$ cat config.mk
export PLATFORM = ihp-sg13g2
export DESIGN_NAME = alu_share_arbiter_flat
export DESIGN_NICKNAME = d
export VERILOG_FILES = /design/src/rtl/alu_share_arbiter_if.sv /design/src/rtl/alu_share_arbiter.sv /design/src/flat_wrapper.sv
export SDC_FILE = /design/constraint.sdc
export NUM_CORES = 1
export LEC_CHECK = 0
export ABC_AREA = 1
export BUFFER_PORTS_ARGS = -buffer_cell sg13g2_buf_2
export CAP_MARGIN = 5
export CORE_MARGIN = 20
export CORE_UTILIZATION = 54
export CTS_CLUSTER_SIZE = 7
export DETAILED_ROUTE_END_ITERATION = 6
export PLACE_DENSITY = 0.88
export SLEW_MARGIN = 20
export SYNTH_ARGS = -nofsm -noshare
export SYNTH_HDL_FRONTEND = slang
export SYNTH_SLANG_ARGS = --single-unit
$ cat constraint.sdc
create_clock -name clk -period 2.2 [get_ports clk]
set_input_delay 0.44 -clock clk [delete_from_list [all_inputs] [get_ports clk]]
set_output_delay 0.44 -clock clk [all_outputs]
set_load 0.1 [all_outputs]
$ cat src/rtl/alu_share_arbiter_if.sv
// Requester-side bundle for the shared ALU arbiter: per-requester request handshake
// plus the broadcast response.
interface alu_share_arbiter_if #(
   parameter int N_REQ = 2,
   parameter int WIDTH = 32
);
   logic [N_REQ-1:0]       req_valid;
   logic [5*N_REQ-1:0]     req_op;
   logic [WIDTH*N_REQ-1:0] req_a;
   logic [WIDTH*N_REQ-1:0] req_b;
   logic [N_REQ-1:0]       req_ready;
   logic [N_REQ-1:0]       rsp_valid;
   logic [WIDTH-1:0]       rsp_data;
   logic                   rsp_err;

   modport master (
      output req_valid, req_op, req_a, req_b,
      input  req_ready, rsp_valid, rsp_data, rsp_err
   );

   modport slave (
      input  req_valid, req_op, req_a, req_b,
      output req_ready, rsp_valid, rsp_data, rsp_err
   );
endinterface

$ cat src/rtl/alu_share_arbiter.sv
// Round-robin arbiter sharing one ALU between N_REQ requesters; one transaction
// takes IDLE -> EXEC -> RESP, one cycle each.
//
// state  | meaning
// IDLE   | waiting for a request; grants and latches operands combinationally
// EXEC   | latched operands driven to the ALU, result captured at the edge
// RESP   | one-cycle rsp_valid pulse to the granted requester
module alu_share_arbiter #(
   parameter int N_REQ = 2,
   parameter int WIDTH = 32
) (
   input  logic                clk,
   input  logic                rst,
   alu_share_arbiter_if.slave  bus,
   output logic [4:0]          alu_op,
   output logic [WIDTH-1:0]    alu_a,
   output logic [WIDTH-1:0]    alu_b,
   input  logic [WIDTH-1:0]    alu_out,
   output logic                busy
);
   localparam int GW = (N_REQ > 1) ? $clog2(N_REQ) : 1;

   localparam logic [4:0] OP_ADD = 5'b00001;
   localparam logic [4:0] OP_SUB = 5'b00010;
   localparam logic [4:0] OP_AND = 5'b00100;
   localparam logic [4:0] OP_SLT = 5'b01000;
   localparam logic [4:0] OP_OR  = 5'b10000;

   typedef enum logic [1:0] {
      S_IDLE = 2'd0,
      S_EXEC = 2'd1,
      S_RESP = 2'd2
   } state_t;

   state_t            state_q, state_d;
   logic [GW-1:0]     last_q, last_d;
   logic [GW-1:0]     grant_q, grant_d;
   logic [4:0]        op_q, op_d;
   logic [WIDTH-1:0]  a_q, a_d;
   logic [WIDTH-1:0]  b_q, b_d;
   logic [WIDTH-1:0]  result_q, result_d;
   logic              err_q, err_d;
   logic [GW-1:0]     pick;
   logic              found;
   logic              op_legal;

   // Search starts one past the last grant so every requester gets a turn.
   always_comb begin
      pick  = '0;
      found = 1'b0;
      for (int k = 1; k <= N_REQ; k++) begin
         if (!found && bus.req_valid[(int'(last_q) + k) % N_REQ]) begin
            found = 1'b1;
            pick  = GW'((int'(last_q) + k) % N_REQ);
         end
      end
   end

   always_comb begin
      case (op_q)
         OP_ADD, OP_SUB, OP_AND, OP_SLT, OP_OR: op_legal = 1'b1;
         default:                               op_legal = 1'b0;
      endcase
   end

   always_comb begin
      state_d       = state_q;
      last_d        = last_q;
      grant_d       = grant_q;
      op_d          = op_q;
      a_d           = a_q;
      b_d           = b_q;
      result_d      = result_q;
      err_d         = err_q;
      bus.req_ready = '0;
      bus.rsp_valid = '0;
      alu_op        = '0;
      alu_a         = '0;
      alu_b         = '0;
      case (state_q)
         S_IDLE: begin
            if (found && !rst) begin
               bus.req_ready[pick] = 1'b1;
               grant_d = pick;
               last_d  = pick;
               op_d    = bus.req_op[5*int'(pick) +: 5];
               a_d     = bus.req_a[WIDTH*int'(pick) +: WIDTH];
               b_d     = bus.req_b[WIDTH*int'(pick) +: WIDTH];
               state_d = S_EXEC;
            end
         end
         S_EXEC: begin
            alu_a = a_q;
            alu_b = b_q;
            if (op_legal) begin
               alu_op   = op_q;
               result_d = alu_out;
               err_d    = 1'b0;
            end else begin
               result_d = '0;
               err_d    = 1'b1;
            end
            state_d = S_RESP;
         end
         S_RESP: begin
            bus.rsp_valid[grant_q] = 1'b1;
            state_d = S_IDLE;
         end
         default: state_d = S_IDLE;
      endcase
   end

   always_ff @(posedge clk) begin
      if (rst) begin
         state_q  <= S_IDLE;
         last_q   <= GW'(N_REQ - 1);
         grant_q  <= '0;
         op_q     <= '0;
         a_q      <= '0;
         b_q      <= '0;
         result_q <= '0;
         err_q    <= 1'b0;
      end else begin
         state_q  <= state_d;
         last_q   <= last_d;
         grant_q  <= grant_d;
         op_q     <= op_d;
         a_q      <= a_d;
         b_q      <= b_d;
         result_q <= result_d;
         err_q    <= err_d;
      end
   end

   assign bus.rsp_data = result_q;
   assign bus.rsp_err  = (state_q == S_RESP) && err_q;
   assign busy         = (state_q != S_IDLE);
endmodule

$ cat src/flat_wrapper.sv
// flat-port wrapper written by rule: the top's interface ports become plain ports
module alu_share_arbiter_flat 
#(
   parameter int N_REQ = 2,
   parameter int WIDTH = 32
)
  (clk, rst, alu_op, alu_a, alu_b, alu_out, busy, bus_req_valid, bus_req_op, bus_req_a, bus_req_b, bus_req_ready, bus_rsp_valid, bus_rsp_data, bus_rsp_err);
  alu_share_arbiter_if #(.N_REQ(N_REQ), .WIDTH(WIDTH)) bus_i ();
  input  logic clk;
  input  logic rst;
  output logic [4:0] alu_op;
  output logic [WIDTH-1:0] alu_a;
  output logic [WIDTH-1:0] alu_b;
  input  logic [WIDTH-1:0] alu_out;
  output logic busy;
  input wire logic [$bits(bus_i.req_valid)-1:0] bus_req_valid;
  input wire logic [$bits(bus_i.req_op)-1:0] bus_req_op;
  input wire logic [$bits(bus_i.req_a)-1:0] bus_req_a;
  input wire logic [$bits(bus_i.req_b)-1:0] bus_req_b;
  output wire logic [$bits(bus_i.req_ready)-1:0] bus_req_ready;
  output wire logic [$bits(bus_i.rsp_valid)-1:0] bus_rsp_valid;
  output wire logic [$bits(bus_i.rsp_data)-1:0] bus_rsp_data;
  output wire logic [$bits(bus_i.rsp_err)-1:0] bus_rsp_err;
  assign bus_i.req_valid = bus_req_valid;
  assign bus_i.req_op = bus_req_op;
  assign bus_i.req_a = bus_req_a;
  assign bus_i.req_b = bus_req_b;
  assign bus_req_ready = bus_i.req_ready;
  assign bus_rsp_valid = bus_i.rsp_valid;
  assign bus_rsp_data = bus_i.rsp_data;
  assign bus_rsp_err = bus_i.rsp_err;
  alu_share_arbiter #(.N_REQ(N_REQ), .WIDTH(WIDTH)) u_core (.clk(clk), .rst(rst), .bus(bus_i), .alu_op(alu_op), .alu_a(alu_a), .alu_b(alu_b), .alu_out(alu_out), .busy(busy));
endmodule
==> metrics.txt, run 1 <==
# TYPE chip_impl_metric gauge
chip_impl_info{name="run_status",value="finished, violations left"} 1
chip_impl_info{name="failed_checks",value="fanout limit"} 1
chip_impl_metric{name="whs_path_depth",unit=""} 2
chip_impl_metric{name="synth_area_per_cell",unit="µm²"} 13.55
chip_impl_metric{name="max_cap_violations",unit=""} 0
chip_impl_metric{name="arrival",unit="ps"} 1550
chip_impl_metric{name="tap-cell-count",unit=""} 0
chip_impl_metric{name="timing.final.hold_violations",unit=""} 0
chip_impl_metric{name="timing_max_transition_violations_final",unit=""} 0
chip_impl_metric{name="grt_pass1_wl",unit="mm"} 42.65
chip_impl_metric{name="syn-cell-area",unit="mm²"} 0.01119
chip_impl_metric{name="finalWorstSetupSlack",unit="ps"} 205.5
chip_impl_info{name="cts_root_buffer",value="sg13g2_buf_8"} 1
chip_impl_metric{name="post-cts-setup-buffer-count",unit=""} 0
chip_impl_metric{name="register_cell_area_after_layout",unit="mm²"} 0.005193
chip_impl_metric{name="postSynthCellCount",unit=""} 826
chip_impl_metric{name="timing.final.crit_share",unit=""} 0.9066
chip_impl_metric{name="timing.reg2reg.worst_path_depth",unit=""} 11
chip_impl_info{name="min-delay-start",value="u_core.b_q[4]$_SDFFE_PP0P_"} 1
chip_impl_metric{name="post_route_cells_drive_above_1_share",unit=""} 0.2759
chip_impl_metric{name="finalSetupViolations",unit=""} 0
chip_impl_metric{name="ioPinCount",unit=""} 281
chip_impl_metric{name="clk-insertion-delay-late",unit="ps"} 290
chip_impl_metric{name="drc_violation_total_after_the_first_tritonroute_iteration",unit=""} 314
chip_impl_metric{name="area_growth",unit="%"} 37.08
chip_impl_metric{name="cts_htree_levels",unit=""} 4
chip_impl_info{name="synth.area.top_cells",value="sg13g2_dfrbpq_1 46%, sg13g2_nand2_1 14%, sg13g2_a21oi_1 8.4%"} 1
chip_impl_metric{name="overflow",unit=""} 0
chip_impl_metric{name="multiplexer_share_of_the_synthesized_area",unit=""} 0
chip_impl_metric{name="groute.usage.overall",unit=""} 0.1113
chip_impl_info{name="synth_comb_area_leader",value="simple AND/OR/NAND/NOR gates"} 1
chip_impl_metric{name="cts.sink_count",unit=""} 106
chip_impl_metric{name="timing_worst_slew_pin_value",unit="ps"} 343.6
chip_impl_metric{name="tritoncts.num_buffers",unit=""} 17
chip_impl_metric{name="synth_simple_gate_area_frac",unit=""} 0.2497
chip_impl_metric{name="cp_max_fo",unit=""} 8
chip_impl_metric{name="fp.dieH",unit="µm"} 184.0
chip_impl_metric{name="setup_total_negative_slack",unit="ps"} 0
chip_impl_metric{name="number_of_global_route_vias_before_repair",unit=""} 6373
chip_impl_metric{name="r2r_setup_slack",unit="ps"} 400
chip_impl_metric{name="fanout_violations",unit=""} 1
chip_impl_metric{name="vias_per_cell",unit=""} 5.002
chip_impl_info{name="tritoncts",value="done"} 1
chip_impl_info{name="unrepaired_setup_endpoints_after_global_routing",value="false"} 1
chip_impl_metric{name="post_drt_wl_per_cell",unit="µm"} 22.25
chip_impl_info{name="launching_element_of_the_worst_setup_path",value="u_core.state_q[0]$_SDFFE_PP0P_"} 1
chip_impl_metric{name="final_skew",unit="ps"} 4.904
chip_impl_metric{name="maxClockFrequency",unit="MHz"} 501.4
chip_impl_metric{name="routed-via-count",unit=""} 6328
chip_impl_metric{name="setup_slack_placement",unit="ps"} 485.4
chip_impl_metric{name="floorplan.initialDensity",unit=""} 0.5575
chip_impl_metric{name="drt-total-wl",unit="mm"} 28.14
chip_impl_metric{name="final_net_count",unit=""} 1435
chip_impl_metric{name="floorplan.die.width",unit="µm"} 184.0
chip_impl_metric{name="worst_slew_margin_rel",unit=""} 0.8630
chip_impl_metric{name="multi_input_area",unit="mm²"} 0.004663
chip_impl_metric{name="drc",unit=""} 0
chip_impl_info{name="crit_path_start_kind",value="flop"} 1
chip_impl_metric{name="cts.clk_slew.worst_paths",unit="ps"} 30
chip_impl_metric{name="synth_seq_cells",unit=""} 106
chip_impl_metric{name="critical_path_required",unit="ps"} 1760
chip_impl_metric{name="first_pass_iters",unit=""} 4
chip_impl_metric{name="ctsHoldBuffers",unit=""} 0
chip_impl_metric{name="sequential_element_share_of_the_synthesized_area",unit=""} 0.4640
chip_impl_metric{name="drtAntennaViolNets",unit=""} 0
chip_impl_info{name="setup.worst_path.class",value="flop to output pin"} 1
chip_impl_info{name="rr_startpoint",value="u_core.state_q[0]$_SDFFE_PP0P_"} 1
chip_impl_metric{name="synth_top_area_share",unit=""} 0.4640
chip_impl_metric{name="synthXorXnorAreaFrac",unit=""} 0
chip_impl_metric{name="ys.warnings.count",unit=""} 1
chip_impl_metric{name="post_cts.resized_instances",unit=""} 0
chip_impl_info{name="crit_path_end_kind",value="output pin"} 1
chip_impl_metric{name="die_area",unit="mm²"} 0.03384
chip_impl_metric{name="place.detailed.hpwl",unit="mm"} 23.19
chip_impl_metric{name="gpl.final_weighted_congestion",unit=""} 0.6126
chip_impl_metric{name="grt_max_degree",unit=""} 17
chip_impl_info{name="holdCritPathClass",value="flop to flop"} 1
chip_impl_metric{name="layout_min_cycle_time",unit="ps"} 1995
chip_impl_metric{name="row_count",unit=""} 37
chip_impl_metric{name="num-fill-cells",unit=""} 897
chip_impl_metric{name="grt_antenna_before_repair",unit=""} 0
chip_impl_metric{name="total_leakage_power",unit="nW"} 401.7
chip_impl_metric{name="power.density_cell_area",unit="mW/mm²"} 355.5
chip_impl_metric{name="port_buffers",unit=""} 280
chip_impl_metric{name="synth_compound_area_frac",unit=""} 0.1670
chip_impl_info{name="post-synth-top-area-cell",value="sg13g2_dfrbpq_1"} 1
chip_impl_metric{name="num_antenna_cells",unit=""} 0
chip_impl_metric{name="synth.distinct_cells",unit=""} 21
chip_impl_metric{name="clock_path_buffers",unit=""} 2
chip_impl_metric{name="worst_ir_drop_vdd",unit="mV"} 7.453
chip_impl_metric{name="core_area",unit="mm²"} 0.02007
worst max-delay path: stages (launching register included):
cell and delay (ps):
sg13g2_dfrbpq_1 200, sg13g2_inv_2 50, sg13g2_nor2_2 170, sg13g2_inv_2 140, sg13g2_buf_1 190, sg13g2_buf_1 180
sg13g2_nor2b_1 90, sg13g2_buf_2 240
Yosys cell counts, drive strengths merged:
library cell  instances
tiehi                 1
nand3                 5
inv                 115
nor3                  3
nor2                 15
buf                  59
o21ai               102
and3                  1
a21oi               104
nor2b               101
dfrbpq              106
nand2               214
per-stage QoR:
stage                     utilization  instances  area, µm²  total power, mW  hold WS [ps]
final                          0.7643       1265      15340            5.453         302.1
after floorplan                     -        931      11950            3.553         280.9
after global routing           0.7643       1265      15340            5.632         317.3
after detailed placement       0.7253       1242      14560            3.813         293.3
after global placement         0.7253       1242      14560            3.793         290.3
after CTS                      0.7643       1265      15340            5.473         303.7
flip-flops by register name, indices dropped and copies added, names as in the netlist:
name,flops
u_core.err_q,1
u_core.state_q,2
u_core.op_q,5
u_core.b_q,32
u_core.a_q,32
u_core.last_q,1
u_core.bus.rsp_data,32
u_core.grant_q,1
where the power goes:
part | total [mW] | internal, mW | switching [mW]
sequential | 2.83 | 2.79 | 0.0463
clock | 1.65 | 1.10 | 0.556
combinational | 0.970 | 0.321 | 0.649
cells by family after synthesis:
kind of cell	count (synthesis)
flops	106
compound gates	206
simple gates	339
other cells	1
buf+inv	174
final timing paths:
kind                                                        endpoint
worst min-delay path                      u_core.b_q[4]$_SDFFE_PP0P_
worst max register to register  u_core.bus.rsp_data[18]$_SDFFE_PP0P_
worst min register to register            u_core.b_q[4]$_SDFFE_PP0P_
worst max-delay path                                        alu_a[5]
cell type report:
class / instances / share of cell area
inverter: 115 / 0.04234
tie: 106 / 0.05015
multi-input combinational: 545 / 0.3040
timing repair buffer: 370 / 0.2141
sequential: 106 / 0.3385
clock inverter: 6 / 0.002129
clock buffer: 17 / 0.04885
metal layers:
layer / GRT usage / vias up / wire (µm)
Metal1: - / 3404 / -
Metal2: 0.2844 / 2796 / 15000
Metal3: 0.1738 / 128 / 12410
Metal4: 0 / 0 / 730
Metal5: 0 / - / 0
cells in the final DEF, fill, tap and decap left out:
cell type        instances
sg13g2_buf_2           288
sg13g2_nand2_1         213
sg13g2_inv_1           114
sg13g2_dfrbpq_1        106
sg13g2_tiehi           106
sg13g2_a21oi_1         104
sg13g2_o21ai_1         102
sg13g2_buf_1            80
sg13g2_nor2b_1          71
sg13g2_nor2b_2          30
sg13g2_buf_16           18
sg13g2_nor2_1           12
sg13g2_inv_2             6
sg13g2_nand3_1           5
sg13g2_nor2_2            3
sg13g2_nor3_1            2
sg13g2_nand2_2           1
sg13g2_and3_1            1
sg13g2_nor3_2            1
sg13g2_inv_8             1
sg13g2_buf_8             1
Power figures use the tool's default switching activity.
==> run 2: changes to the inputs <==
Settings changed: CORE_UTILIZATION 54 to 46, PLACE_DENSITY 0.88 to 0.79.
Clock period 2.2 ns to 1.8 ns, I/O delays scaled along.
==> metrics.txt, run 2 (same netlist as run 1, synthesis figures left out) <==
# TYPE chip_impl_metric gauge
chip_impl_metric{name="num_antenna_cells",unit=""} 0
chip_impl_metric{name="fanout_violations",unit=""} 1
chip_impl_metric{name="cts.clk_slew.worst_paths",unit="ps"} 30
chip_impl_info{name="setup.worst_path.class",value="flop to output pin"} 1
chip_impl_metric{name="groute.usage.overall",unit=""} 0.09791
chip_impl_metric{name="row_count",unit=""} 40
chip_impl_metric{name="timing_max_transition_violations_final",unit=""} 0
chip_impl_metric{name="post_drt_wl_per_cell",unit="µm"} 22.37
chip_impl_metric{name="whs_path_depth",unit=""} 2
chip_impl_metric{name="timing.final.hold_violations",unit=""} 0
chip_impl_metric{name="finalSetupViolations",unit=""} 0
chip_impl_metric{name="core_area",unit="mm²"} 0.02351
chip_impl_metric{name="r2r_setup_slack",unit="ps"} 260
chip_impl_info{name="rr_startpoint",value="u_core.state_q[0]$_SDFFE_PP0P_"} 1
chip_impl_metric{name="setup_total_negative_slack",unit="ps"} 0
chip_impl_metric{name="ioPinCount",unit=""} 281
chip_impl_info{name="cts_root_buffer",value="sg13g2_buf_8"} 1
chip_impl_info{name="timing.critical_path.cells",value="inv_2 > nand2_2 > a21oi_1 > nand2_1 > nor2_1 > buf_16"} 1
chip_impl_metric{name="tritoncts.num_buffers",unit=""} 17
chip_impl_metric{name="instances_no_fill",unit=""} 1272
chip_impl_metric{name="fp.dieH",unit="µm"} 196.0
chip_impl_info{name="crit_path_start_kind",value="flop"} 1
chip_impl_info{name="tritoncts",value="done"} 1
chip_impl_metric{name="layout_min_cycle_time",unit="ps"} 1723
chip_impl_info{name="crit_path_end_kind",value="output pin"} 1
chip_impl_metric{name="placed_instances",unit=""} 1249
chip_impl_metric{name="total_leakage_power",unit="nW"} 585.3
chip_impl_metric{name="arrival",unit="ps"} 1360
chip_impl_info{name="layout.cells.most_common",value="sg13g2_buf_2"} 1
chip_impl_metric{name="critical-path-max-stage-delay",unit="ps"} 250
chip_impl_metric{name="cts.sink_count",unit=""} 106
chip_impl_metric{name="floorplan.initialDensity",unit=""} 0.4759
chip_impl_metric{name="overflow",unit=""} 0
chip_impl_metric{name="gpl.final_weighted_congestion",unit=""} 0.6248
chip_impl_metric{name="timing_worst_slew_pin_value",unit="ps"} 259.8
chip_impl_metric{name="port_buffers",unit=""} 280
chip_impl_metric{name="maxClockFrequency",unit="MHz"} 580.3
chip_impl_metric{name="max_cap_violations",unit=""} 0
chip_impl_metric{name="setup_slack_placement",unit="ps"} 218.0
chip_impl_info{name="failed_checks",value="fanout limit"} 1
chip_impl_info{name="run_status",value="finished, violations left"} 1
chip_impl_metric{name="floorplan.die.width",unit="µm"} 196.0
chip_impl_metric{name="grt_antenna_before_repair",unit=""} 0
chip_impl_metric{name="worst_slew_margin_rel",unit=""} 0.8964
chip_impl_metric{name="timing.reg2reg.worst_path_depth",unit=""} 9
chip_impl_metric{name="critical_path_required",unit="ps"} 1440
chip_impl_metric{name="dpl-instance-area",unit="mm²"} 0.01502
chip_impl_metric{name="place.detailed.hpwl",unit="mm"} 23.86
chip_impl_metric{name="number_of_global_route_vias_before_repair",unit=""} 6545
chip_impl_metric{name="register_cell_area_after_layout",unit="mm²"} 0.005193
chip_impl_info{name="critPathSlowestCell",value="sg13g2_nand2_1"} 1
chip_impl_metric{name="grt_max_degree",unit=""} 17
chip_impl_metric{name="final_net_count",unit=""} 1442
chip_impl_info{name="holdCritPathClass",value="input port to flop"} 1
chip_impl_metric{name="die_area",unit="mm²"} 0.03841
chip_impl_metric{name="drc",unit=""} 0
chip_impl_metric{name="fin_area",unit="mm²"} 0.01610
chip_impl_metric{name="timing.final.crit_share",unit=""} 0.9573
chip_impl_metric{name="grt_pass1_wl",unit="mm"} 43.50
chip_impl_metric{name="drt-total-wl",unit="mm"} 28.45
chip_impl_metric{name="routed-via-count",unit=""} 6358
chip_impl_metric{name="clock_path_buffers",unit=""} 2
chip_impl_info{name="min-delay-start",value="rst"} 1
chip_impl_info{name="unrepaired_setup_endpoints_after_global_routing",value="true"} 1
chip_impl_metric{name="power.density_cell_area",unit="mW/mm²"} 415.4
chip_impl_metric{name="vias_per_cell",unit=""} 4.998
chip_impl_metric{name="finalWorstSetupSlack",unit="ps"} 76.86
chip_impl_metric{name="cp_max_fo",unit=""} 6
chip_impl_info{name="launching_element_of_the_worst_setup_path",value="u_core.state_q[0]$_SDFFE_PP0P_"} 1
chip_impl_metric{name="drtAntennaViolNets",unit=""} 0
chip_impl_metric{name="tap-cell-count",unit=""} 0
chip_impl_metric{name="first_pass_iters",unit=""} 4
chip_impl_metric{name="ctsHoldBuffers",unit=""} 0
chip_impl_metric{name="area_growth",unit="%"} 43.87
chip_impl_metric{name="num-fill-cells",unit=""} 1170
chip_impl_metric{name="final_skew",unit="ps"} 8.818
chip_impl_metric{name="totalPowerFinal",unit="mW"} 6.689
chip_impl_metric{name="cts_htree_levels",unit=""} 4
chip_impl_metric{name="multi_input_area",unit="mm²"} 0.004703
chip_impl_metric{name="clk-insertion-delay-late",unit="ps"} 290
chip_impl_info{name="final_cell_mix",value="249 x sg13g2_buf_2, 213 x sg13g2_nand2_1, 114 x sg13g2_inv_1"} 1
chip_impl_metric{name="drc_violation_total_after_the_first_tritonroute_iteration",unit=""} 226
chip_impl_metric{name="worst_ir_drop_vdd",unit="mV"} 26.66
chip_impl_metric{name="post_route_cells_drive_above_1_share",unit=""} 0.2854
## run 2: changes by cell type in the layout (fill, tap and decap cells not counted)
cell            delta
sg13g2_buf_16      +9
sg13g2_buf_4      +16
sg13g2_buf_8      +17
sg13g2_inv_4       +1
sg13g2_nor2b_1    -11
sg13g2_inv_2       -1
sg13g2_nor2b_2    +11
sg13g2_buf_2      -39
sg13g2_buf_1       +4
## run 2: worst paths after layout
path	to
max	bus_req_ready[1]
min	u_core.b_q[8]$_SDFFE_PP0P_
max reg2reg	u_core.bus.rsp_data[16]$_SDFFE_PP0P_
min reg2reg	u_core.b_q[4]$_SDFFE_PP0P_
## run 2: worst max-delay path: cells and delay by family, from the launching register on
kind                   cells  cell delay [ps]
buffers and inverters      2              210
AND/OR/NAND/NOR            3              560
flip-flops                 1              200
AO/OA/AOI/OAI              1              100
## run 2: area by class of cell
cell class                 count  area share
timing repair buffer         377      0.2485
clock inverter                 6    0.002028
multi-input combinational    545      0.2921
clock buffer                  17     0.04654
tie                          106     0.04778
sequential                   106      0.3225
inverter                     115     0.04057
## run 2: metrics by stage
stage / utilization / hold slack [ps]
floorplan: - / 280.9
global placement: 0.6384 / 290.6
detailed placement: 0.6387 / 293.8
CTS: 0.6790 / 222.8
global route: 0.6847 / 230.2
finish: 0.6847 / 230.3
## run 2: power breakdown
| part | total, mW | switching, mW | internal [mW] |
|---|---|---|---|
| registers | 3.46 | 0.0583 | 3.40 |
| logic | 1.23 | 0.799 | 0.429 |
| clock network | 2.00 | 0.658 | 1.34 |
## run 2: what timing repair did
item,4_1_cts,5_1_grt
endpoints found under the setup margin,32,44
endpoints found under the hold margin,0,0
setup buffers,0,0
resized for setup,28,27
pin swaps,0,1
## run 2: per-layer routing
layer,share of wire,GRT usage,routed length [µm],vias to the layer above
Metal5,0,0,0,-
Metal4,0.023,0,652,0
Metal3,0.45,0.1577,12700,106
Metal2,0.53,0.2433,15100,2824
Metal1,-,-,-,3428
==> run 3: changes to the inputs <==
Settings changed: ABC_AREA 1 to 0, CORE_UTILIZATION 46 to 44, PLACE_DENSITY 0.79 to 0.78.
==> metrics.txt, run 3 <==
# TYPE chip_impl_metric gauge
chip_impl_info{name="run_status",value="finished, violations left"} 1
chip_impl_info{name="failed_checks",value="fanout limit"} 1
chip_impl_metric{name="power.share.clock",unit=""} 0.315
chip_impl_metric{name="power.internal",unit="mW"} 5.078
chip_impl_metric{name="clock_path_buffers",unit=""} 2
chip_impl_info{name="holdCritPathClass",value="input port to flop"} 1
chip_impl_metric{name="num_antenna_cells",unit=""} 0
chip_impl_metric{name="seq_power_share",unit=""} 0.533
chip_impl_metric{name="arrival",unit="ps"} 1350
chip_impl_info{name="synthFlopType",value="sg13g2_dfrbpq_1"} 1
chip_impl_info{name="unrepaired_setup_endpoints_after_global_routing",value="true"} 1
chip_impl_metric{name="total_leakage_power",unit="nW"} 559.4
chip_impl_metric{name="overflow",unit=""} 0
chip_impl_metric{name="power.switching_fraction",unit=""} 0.2067
chip_impl_metric{name="final_core_utilization",unit=""} 0.7020
chip_impl_metric{name="synth_seq_cells",unit=""} 106
chip_impl_metric{name="final.hold.worst_slack",unit="ps"} 234.9
chip_impl_info{name="layout.cells.most_common",value="sg13g2_buf_2"} 1
chip_impl_info{name="cts_root_buffer",value="sg13g2_buf_8"} 1
chip_impl_metric{name="totalPowerFinal",unit="mW"} 6.402
chip_impl_metric{name="worst_slew_margin_rel",unit=""} 0.8691
chip_impl_metric{name="drc_violation_total_after_the_first_tritonroute_iteration",unit=""} 277
chip_impl_metric{name="max_cap_violations",unit=""} 0
chip_impl_metric{name="dpl-instance-area",unit="mm²"} 0.01478
chip_impl_metric{name="timing_max_transition_violations_final",unit=""} 0
chip_impl_metric{name="cts.clk_slew.worst_paths",unit="ps"} 30
chip_impl_metric{name="tritoncts.num_buffers",unit=""} 17
chip_impl_metric{name="grt_max_degree",unit=""} 17
chip_impl_info{name="final_cell_mix",value="232 x sg13g2_buf_2, 106 x sg13g2_dfrbpq_1, 106 x sg13g2_tiehi"} 1
chip_impl_metric{name="first_pass_iters",unit=""} 4
chip_impl_metric{name="fanout_violations",unit=""} 1
chip_impl_metric{name="drtAntennaViolNets",unit=""} 0
chip_impl_info{name="synth_most_common_cell",value="sg13g2_dfrbpq_1"} 1
chip_impl_metric{name="cts_htree_levels",unit=""} 4
chip_impl_metric{name="num-fill-cells",unit=""} 1060
chip_impl_metric{name="synth_area_per_cell",unit="µm²"} 17.41
chip_impl_metric{name="finalSetupViolations",unit=""} 0
chip_impl_metric{name="die_area",unit="mm²"} 0.03682
chip_impl_metric{name="ys.warnings.count",unit=""} 1
chip_impl_metric{name="worst_ir_drop_vdd",unit="mV"} 7.956
chip_impl_info{name="tritoncts",value="done"} 1
chip_impl_info{name="post-synth-top-area-cell",value="sg13g2_dfrbpq_1"} 1
chip_impl_metric{name="postSynthCellCount",unit=""} 583
chip_impl_metric{name="fin_area",unit="mm²"} 0.01570
chip_impl_metric{name="layout_min_cycle_time",unit="ps"} 1712
chip_impl_info{name="yosys-top-cells-count",value="106 x sg13g2_dfrbpq_1, 69 x sg13g2_a21oi_1, 69 x sg13g2_a22oi_1"} 1
chip_impl_metric{name="groute.usage.overall",unit=""} 0.09911
chip_impl_metric{name="switchingPower",unit="mW"} 1.323
chip_impl_metric{name="final_net_count",unit=""} 1183
chip_impl_metric{name="cp_max_fo",unit=""} 5
chip_impl_metric{name="number_of_global_route_vias_before_repair",unit=""} 5657
chip_impl_metric{name="tap-cell-count",unit=""} 0
chip_impl_metric{name="synth_top_area_share",unit=""} 0.5118
chip_impl_metric{name="post_drt_wl_per_cell",unit="µm"} 27.72
chip_impl_metric{name="post-cts-setup-buffer-count",unit=""} 0
chip_impl_metric{name="core_area",unit="mm²"} 0.02236
chip_impl_metric{name="timing.final.crit_share",unit=""} 0.9514
chip_impl_metric{name="final_skew",unit="ps"} 15.47
chip_impl_info{name="setup.worst_path.class",value="flop to output pin"} 1
chip_impl_metric{name="timing.final.hold_violations",unit=""} 0
chip_impl_metric{name="place.detailed.hpwl",unit="mm"} 23.35
chip_impl_metric{name="gpl.final_weighted_congestion",unit=""} 0.6269
chip_impl_metric{name="timing_worst_slew_pin_value",unit="ps"} 328.2
chip_impl_metric{name="sequential_element_share_of_the_synthesized_area",unit=""} 0.5118
chip_impl_metric{name="cts.sink_count",unit=""} 106
chip_impl_metric{name="grt_antenna_before_repair",unit=""} 0
chip_impl_metric{name="comb_power_share",unit=""} 0.152
chip_impl_metric{name="grt_pass1_wl",unit="mm"} 40.71
chip_impl_info{name="crit_path_end_kind",value="output pin"} 1
chip_impl_metric{name="fp.dieH",unit="µm"} 191.9
chip_impl_metric{name="power.density_cell_area",unit="mW/mm²"} 407.9
chip_impl_metric{name="clk-insertion-delay-late",unit="ps"} 300
chip_impl_metric{name="port_buffers",unit=""} 280
chip_impl_metric{name="floorplan.initialDensity",unit=""} 0.4539
chip_impl_metric{name="critical_path_required",unit="ps"} 1440
chip_impl_info{name="crit_path_start_kind",value="flop"} 1
chip_impl_metric{name="row_count",unit=""} 39
chip_impl_metric{name="floorplan.die.width",unit="µm"} 191.9
chip_impl_metric{name="routed-via-count",unit=""} 5491
chip_impl_metric{name="syn-cell-area",unit="mm²"} 0.01015
chip_impl_metric{name="area_growth",unit="%"} 54.65
chip_impl_metric{name="drc",unit=""} 0
chip_impl_metric{name="maxClockFrequency",unit="MHz"} 584.0
chip_impl_info{name="synth.area.top_cells",value="sg13g2_dfrbpq_1 51%, sg13g2_nand3b_1 8.1%, sg13g2_a22oi_1 7.4%"} 1
chip_impl_metric{name="r2r_setup_slack",unit="ps"} 440
chip_impl_metric{name="ioPinCount",unit=""} 281
chip_impl_metric{name="synth.distinct_cells",unit=""} 26
chip_impl_metric{name="vias_per_cell",unit=""} 5.421
chip_impl_metric{name="drt-total-wl",unit="mm"} 28.08
chip_impl_metric{name="post_route_cells_drive_above_1_share",unit=""} 0.3218
==> run 3: area by class of cell <==
class / instances / area, µm² / share of cell area
inverters: 6 / 32.66 / 0.002081
clock inverters: 6 / 32.66 / 0.002081
flip-flops and latches: 106 / 5193 / 0.3308
tie cells: 106 / 769.3 / 0.04901
repair buffers: 366 / 4888 / 0.3114
multi-input cells: 406 / 4032 / 0.2568
clock buffers: 17 / 749.3 / 0.04774
==> run 3: cells by family after synthesis <==
group           share of synthesized area
simple gates                       0.2055
compound gates                     0.1837
flops                              0.5118
buf+inv                           0.09513
xor+xnor                         0.001430
mux                              0.001788
other cells                     0.0007152
==> run 3: power groups by stage <==
stage / Combinational, mW / Sequential (mW) / Clock, mW
after global routing: 1.04 / 3.42 / 2.14
final: 0.971 / 3.41 / 2.02
after global placement: 0.941 / 3.44 / 0
after detailed placement: 0.951 / 3.44 / 0
after CTS: 0.955 / 3.41 / 2.05
after floorplan: 0.583 / 3.52 / 0
==> run 3: critical path: stages, from the launching register on <==
cell and delay (ps):
sg13g2_dfrbpq_1 220, sg13g2_nor2b_2 170, sg13g2_nand2_1 160, sg13g2_nor3_1 320, sg13g2_buf_16 180
==> run 3: routing by layer <==
layer | up-vias | track usage | part of all wire | wire, µm
Metal1 | 2897 | - | - | -
Metal2 | 2484 | 0.2476 | 0.53 | 14990
Metal3 | 110 | 0.1588 | 0.45 | 12550
Metal4 | 0 | 0 | 0.019 | 534
Metal5 | - | 0 | 0 | 0
==> run 3: final timing paths <==
kind | to | depth (start not counted) | startpoint
worst max-delay path | alu_op[2] | 4 | u_core.state_q[0]$_SDFFE_PP0P_
worst max register to register | u_core.a_q[25]$_SDFFE_PP0P_ | 6 | u_core.state_q[1]$_SDFFE_PP0P_
worst min register to register | u_core.b_q[8]$_SDFFE_PP0P_ | 2 | u_core.b_q[8]$_SDFFE_PP0P_
worst min-delay path | u_core.bus.rsp_data[21]$_SDFFE_PP0P_ | 3 | alu_out[21]
==> run 3: stage by stage <==
step	cells	setup WS, ps	setup TNS [ps]
after floorplan	688	-293.9	-587.8
after global placement	990	313.9	0
after detailed placement	990	271.3	0
after CTS	1013	1.514	0
after global routing	1013	-48.89	-659.7
final	1013	87.54	0
==> run 3: what timing repair did <==
action	in CTS	in global routing
endpoints found under the setup margin	0	48
resized for setup	0	27
hold buffers	0	0
